==> config.mk <==
export PLATFORM = ihp-sg13g2
export DESIGN_NAME = tlc_serial_rx
export DESIGN_NICKNAME = d
export VERILOG_FILES = /design/src/rtl/tlc_serial_rx.sv
export SDC_FILE = /design/constraint.sdc
export NUM_CORES = 2
export LEC_CHECK = 0
export BUFFER_PORTS_ARGS = -buffer_cell sg13g2_buf_1
export CAP_MARGIN = 20
export CORE_MARGIN = 22
export CORE_UTILIZATION = 55
export DETAILED_ROUTE_END_ITERATION = 8
export GPL_TIMING_DRIVEN = 0
export PLACE_DENSITY = 0.77
export SLEW_MARGIN = 20
export SYNTH_ARGS = -nofsm -noshare
export SYNTH_HDL_FRONTEND = slang
export SYNTH_SLANG_ARGS = --single-unit
==> constraint.sdc <==
create_clock -name CLK_10M -period 2.22 [get_ports CLK_10M]
set_input_delay 0.111 -clock CLK_10M [delete_from_list [all_inputs] [get_ports CLK_10M]]
set_output_delay 0.111 -clock CLK_10M [all_outputs]
set_load 0.02 [all_outputs]
==> src/rtl/tlc_serial_rx.sv <==
// tlc_serial_rx: receiving end of the LED-driver serial link (SCLK/SDO/LAT).
// Shifts in DAISY_LEN chained frames of FRAME_BITS bits, MSB of the stream
// first. On a LAT rising edge with the right bit count, the frames are handed
// out one at a time over valid/ready. idx 0 is the frame received last.
// Optional build macro: RX_SYNC_EN adds 2-FF synchronisers on SCLK_IN,
// LAT_IN and SDI so that the link may be asynchronous to CLK_10M.
`timescale 1ns/1ps
module tlc_serial_rx #(
  parameter int FRAME_BITS = 769,
  parameter int DAISY_LEN  = 2,
  localparam int N     = FRAME_BITS * DAISY_LEN,
  localparam int IDX_W = (DAISY_LEN > 1) ? $clog2(DAISY_LEN) : 1,
  localparam int CNT_W = $clog2(N + 2)
) (
  input  logic                  CLK_10M,
  input  logic                  RESET,
  input  logic                  SCLK_IN,
  input  logic                  SDI,
  input  logic                  LAT_IN,
  output logic [FRAME_BITS-1:0] frame_data,
  output logic                  frame_valid,
  input  logic                  frame_ready,
  output logic [IDX_W-1:0]      frame_idx,
  output logic                  frame_is_ctrl,
  output logic                  len_err,
  output logic                  overrun,
  output logic [CNT_W-1:0]      bit_cnt
);

  typedef enum logic {RECV = 1'b0, EMIT = 1'b1} state_t;

  state_t           state;
  logic [N-1:0]     sr;
  logic             sclk_s, lat_s, sdi_s;
  logic             sclk_prev, lat_prev;
  logic             sclk_rise, lat_rise;
  logic [CNT_W-1:0] cnt_inc, cnt_after;

`ifdef RX_SYNC_EN
  logic [2:0] sync_q1, sync_q2;

  // Two-stage synchroniser for the asynchronous link inputs.
  always_ff @(posedge CLK_10M) begin
    if (RESET) begin
      sync_q1 <= '0;
      sync_q2 <= '0;
    end else begin
      sync_q1 <= {SCLK_IN, LAT_IN, SDI};
      sync_q2 <= sync_q1;
    end
  end

  assign {sclk_s, lat_s, sdi_s} = sync_q2;
`else
  assign sclk_s = SCLK_IN;
  assign lat_s  = LAT_IN;
  assign sdi_s  = SDI;
`endif

  // Delayed copies for edge detection; reset high so a line already high is not an edge.
  always_ff @(posedge CLK_10M) begin
    if (RESET) begin
      sclk_prev <= 1'b1;
      lat_prev  <= 1'b1;
    end else begin
      sclk_prev <= sclk_s;
      lat_prev  <= lat_s;
    end
  end

  assign sclk_rise = sclk_s & ~sclk_prev;
  assign lat_rise  = lat_s & ~lat_prev;

  // Saturating bit count; a coincident SCLK edge is counted before the LAT check.
  assign cnt_inc   = (bit_cnt == CNT_W'(N + 1)) ? bit_cnt : bit_cnt + CNT_W'(1);
  assign cnt_after = sclk_rise ? cnt_inc : bit_cnt;

  // The lowest frame of the shift register is always the one on offer.
  assign frame_data    = sr[FRAME_BITS-1:0];
  assign frame_is_ctrl = sr[FRAME_BITS-1];

  // Receive/emit state machine with all state and flags registered.
  always_ff @(posedge CLK_10M) begin
    if (RESET) begin
      state       <= RECV;
      sr          <= '0;
      bit_cnt     <= '0;
      frame_valid <= 1'b0;
      frame_idx   <= '0;
      len_err     <= 1'b0;
      overrun     <= 1'b0;
    end else begin
      // NOTE: state updates use non-blocking assignments so every branch sees
      // the pre-edge values; the default below makes len_err a 1-cycle pulse.
      len_err <= 1'b0;
      case (state)
        RECV: begin
          if (sclk_rise) sr <= {sr[N-2:0], sdi_s};
          if (lat_rise) begin
            if (cnt_after == CNT_W'(N)) begin
              state       <= EMIT;
              frame_valid <= 1'b1;
              frame_idx   <= '0;
              bit_cnt     <= cnt_after;
            end else begin
              len_err <= 1'b1;
              bit_cnt <= '0;
            end
          end else if (sclk_rise) begin
            bit_cnt <= cnt_inc;
          end
        end
        EMIT: begin
          if (sclk_rise) overrun <= 1'b1;
          if (lat_rise)  len_err <= 1'b1;
          if (frame_ready) begin
            sr <= sr >> FRAME_BITS;
            if (frame_idx == IDX_W'(DAISY_LEN - 1)) begin
              state       <= RECV;
              frame_valid <= 1'b0;
              frame_idx   <= '0;
              bit_cnt     <= '0;
            end else begin
              frame_idx <= frame_idx + IDX_W'(1);
            end
          end
        end
        default: state <= RECV;
      endcase
    end
  end

endmodule

==> run_results.csv <==
group,metric,value,unit
clock_network,htreeDepth,5,
floorplan,std_cell_rows,132,
floorplan,die_y,544.3,µm
grt,gr-usage-metal2,0.3273,
clock_network,cts_buffer_depth,4,
finish,register_area,76230,µm²
sta,fin_ws,467.7,ps
route,antenna_left,0,
sta,fmax,570.7,MHz
clock_network,clkLatencyLatePin,450,ps
outcome,violations,"fanout limit",
finish,layout-drive-gt1-share,0.06516,
critical_path,start_kind,"flop",
place,io_buffers,789,
clock_network,cts.sinks,1556,
place,dp_slack,97.22,ps
route,routed_via_density,5.996,
route,drtIter0Drc,4771,
route,routedWlPerCell,29.20,µm
critical_path,ff2ff_path_depth,9,
logic_synthesis,synth_area,137700,µm²
clock_network,clkSlewWorstSetupHoldPaths,30,ps
logic_synthesis,synth_simple_gate_area_frac,0.1868,
clock_network,cts_buffers,244,
hold_path,hold_depth,5,
floorplan,die_area,296200,µm²
critical_path,path_class,"reg -> reg",
critical_path,worstPathRequired,2520,ps
grt,grt_usage,0.1377,
critical_path,crit_arrival,2050,ps
finish,fillers,11540,
clock_network,cts_setup_buffers,0,
place,gp_congestion,0.5738,
sta,skew,15.41,ps
clock_network,cts_tree,"done",
sta,tightest_slew,364.7,ps
grt,grt_use_metal4,0.007302,
clock_network,cts_root_buf,"buf_16",
floorplan,fp.dieW,544.3,µm
route,firstDrtPassIters,5,
finish,final_cell_mix,"buf_1 (2616), dfrbpq_1 (1556), tiehi (1556)",
grt,antenna_found_initial,1,
logic_synthesis,syn_area_per_cell,17.48,µm²
logic_synthesis,synthCells,7875,
sta,period_share,0.7893,
sta,rsz0062_at_grt,"no",
logic_synthesis,synth_seq_cells,1556,
floorplan,coreArea,249600,µm²
finish,final_common_cell,"buf_1",
grt,metal3_usage,0.2259,
grt,top_usage_layer,"Metal2",
pwr,vdd_drop_max,15.98,mV
sta,finalHoldViolations,0,
logic_synthesis,yosysSeqAreaShare,0.5539,
grt,grt_pass1_wl,490000,µm
logic_synthesis,ys_warn_count,1,
logic_synthesis,synthFlopType,"dfrbpq_1",
floorplan,initial_core_util,0.5516,
critical_path,cp_max_fo,8,
floorplan,pin_count,791,
finish,multi_input_area,45580,µm²
grt,grt_remaining_overflow,0,
logic_synthesis,synth_comb_area_leader,"simple AND/OR/NAND/NOR gates",
sta,drv_fanout,1,
pwr,p_per_area,395.3,nW/µm²
logic_synthesis,synth-xor-area-share,0,
floorplan,num_tap_cells,0,
route,via_count,66990,
logic_synthesis,synth.distinct_cells,29,
finish,finalNetCount,11180,
sta,final.min_clock_period,1752,ps
route,drc_errors,0,
sta,tns,0,ps
sta,slew_headroom,0.8546,
finish,synthToLayoutAreaGrowth,24.24,%
hold_path,hp-class,"in -> reg",
finish,antenna_cells,0,
grt,grt_max_degree,17,
grt,grt_pass1_vias,66720,
logic_synthesis,synth-compound-area-share,0.1442,
route,wirelength,326200,µm
outcome,status,"complete, but fails checks",
critical_path,endpoint_kind,"flop",
pwr,p_leak,6018,nW
sta,finalMaxSlewViolations,0,
sta,setup_violations,0,
job,drv_cap,0,
logic_synthesis,synthMuxAreaShare,0,
place,dp_hpwl,255000,µm
## layer usage
metal / routed length [µm] / part of all wire
Metal2: 159800 / 0.49
Metal5: 101 / 0.00031
Metal3: 149400 / 0.46
Metal4: 16880 / 0.052
## area by class of cell
| class | instances | share of cell area |
|---|---|---|
| Inverter | 6 | 0.0001910 |
| Clock buffer | 247 | 0.06551 |
| Sequential cell | 1556 | 0.4457 |
| Tie cell | 1556 | 0.06603 |
| Buffer | 1600 | 0.09244 |
| Clock inverter | 1 | 0.00006365 |
| Timing Repair Buffer | 1494 | 0.06357 |
| Multi-Input combinational cell | 4712 | 0.2665 |
## where the power goes
part	switching, mW	internal (mW)
combinational	2.42	1.45
clock	8.42	16.2
sequential	0.335	38.8
## path summary, 6_finish.rpt
path | from | end | slack, ps
max | state | sr[358] | 470
min | frame_ready | bit_cnt[0] | 170
max reg2reg | state | sr[358] | 470
min reg2reg | overrun | overrun | 310
## worst max-delay path, stage by stage, from the launching register on
cell      delay, ps
dfrbpq_1        190
buf_8            90
buf_8            70
buf_2           270
buf_8           210
buf_2           190
buf_2           150
buf_1           190
a221oi_1        140
nor3_1          110
## repair_timing
item / in CTS / in global routing
hold buffers: 3 / 0
hold endpoints to repair: 12 / 0
resized for setup: 0 / 1
endpoints found under the setup margin: 0 / 38
## cell usage after synthesis, types with 2 or more instances
master    count  area (µm²)
o21ai_1      13       117.9
and3_1        2       25.40
nand2b_2      2       29.03
or2_1         2       18.14
nor2b_1     770        6985
buf_4       141        2047
inv_1         6       32.66
nor2_1     1552       11260
nand3_1       4       36.29
nor4_1        4       43.55
dfrbpq_1   1556       76230
nand2_1       7       50.80
nand2b_1      4       36.29
a221oi_1    770       11180
and2_1        4       36.29
a21oi_1      17       154.2
buf_1      1126        8172
or3_1         2       25.40
buf_2       156        1415
buf_8       177        4175
nand4_1       7       76.20
nor3_1      774        7022
a22oi_1     773        8386
## flip-flops by register name, summed over array words and instances, names as in the netlist
signal	count
state	1
sclk_prev	1
bit_cnt	11
lat_prev	1
frame_valid	1
len_err	1
sr	1538
frame_idx	1
overrun	1
## stage by stage
stage	hold slack (ps)	cell area, µm²	std cells	total power, mW	util
2_1_floorplan	210.4	148900	9430	41.90	-
3_3_place_gp	301.7	154700	10220	42.96	0.6198
3_5_place_dp	306.6	159700	10920	43.21	0.6401
4_1_cts	7.778	171000	11170	67.65	0.6852
5_1_grt	61.09	171000	11170	69.11	0.6853
6_report	168.1	171000	11170	67.61	0.6853
## kinds of logic after synthesis
group,after synthesis
flip-flops,1556
buffers and inverters,1606
AND/OR/NAND/NOR,3138
AO/OA/AOI/OAI,1574
other,1
No activity file was read; power rests on OpenSTA's default activity.
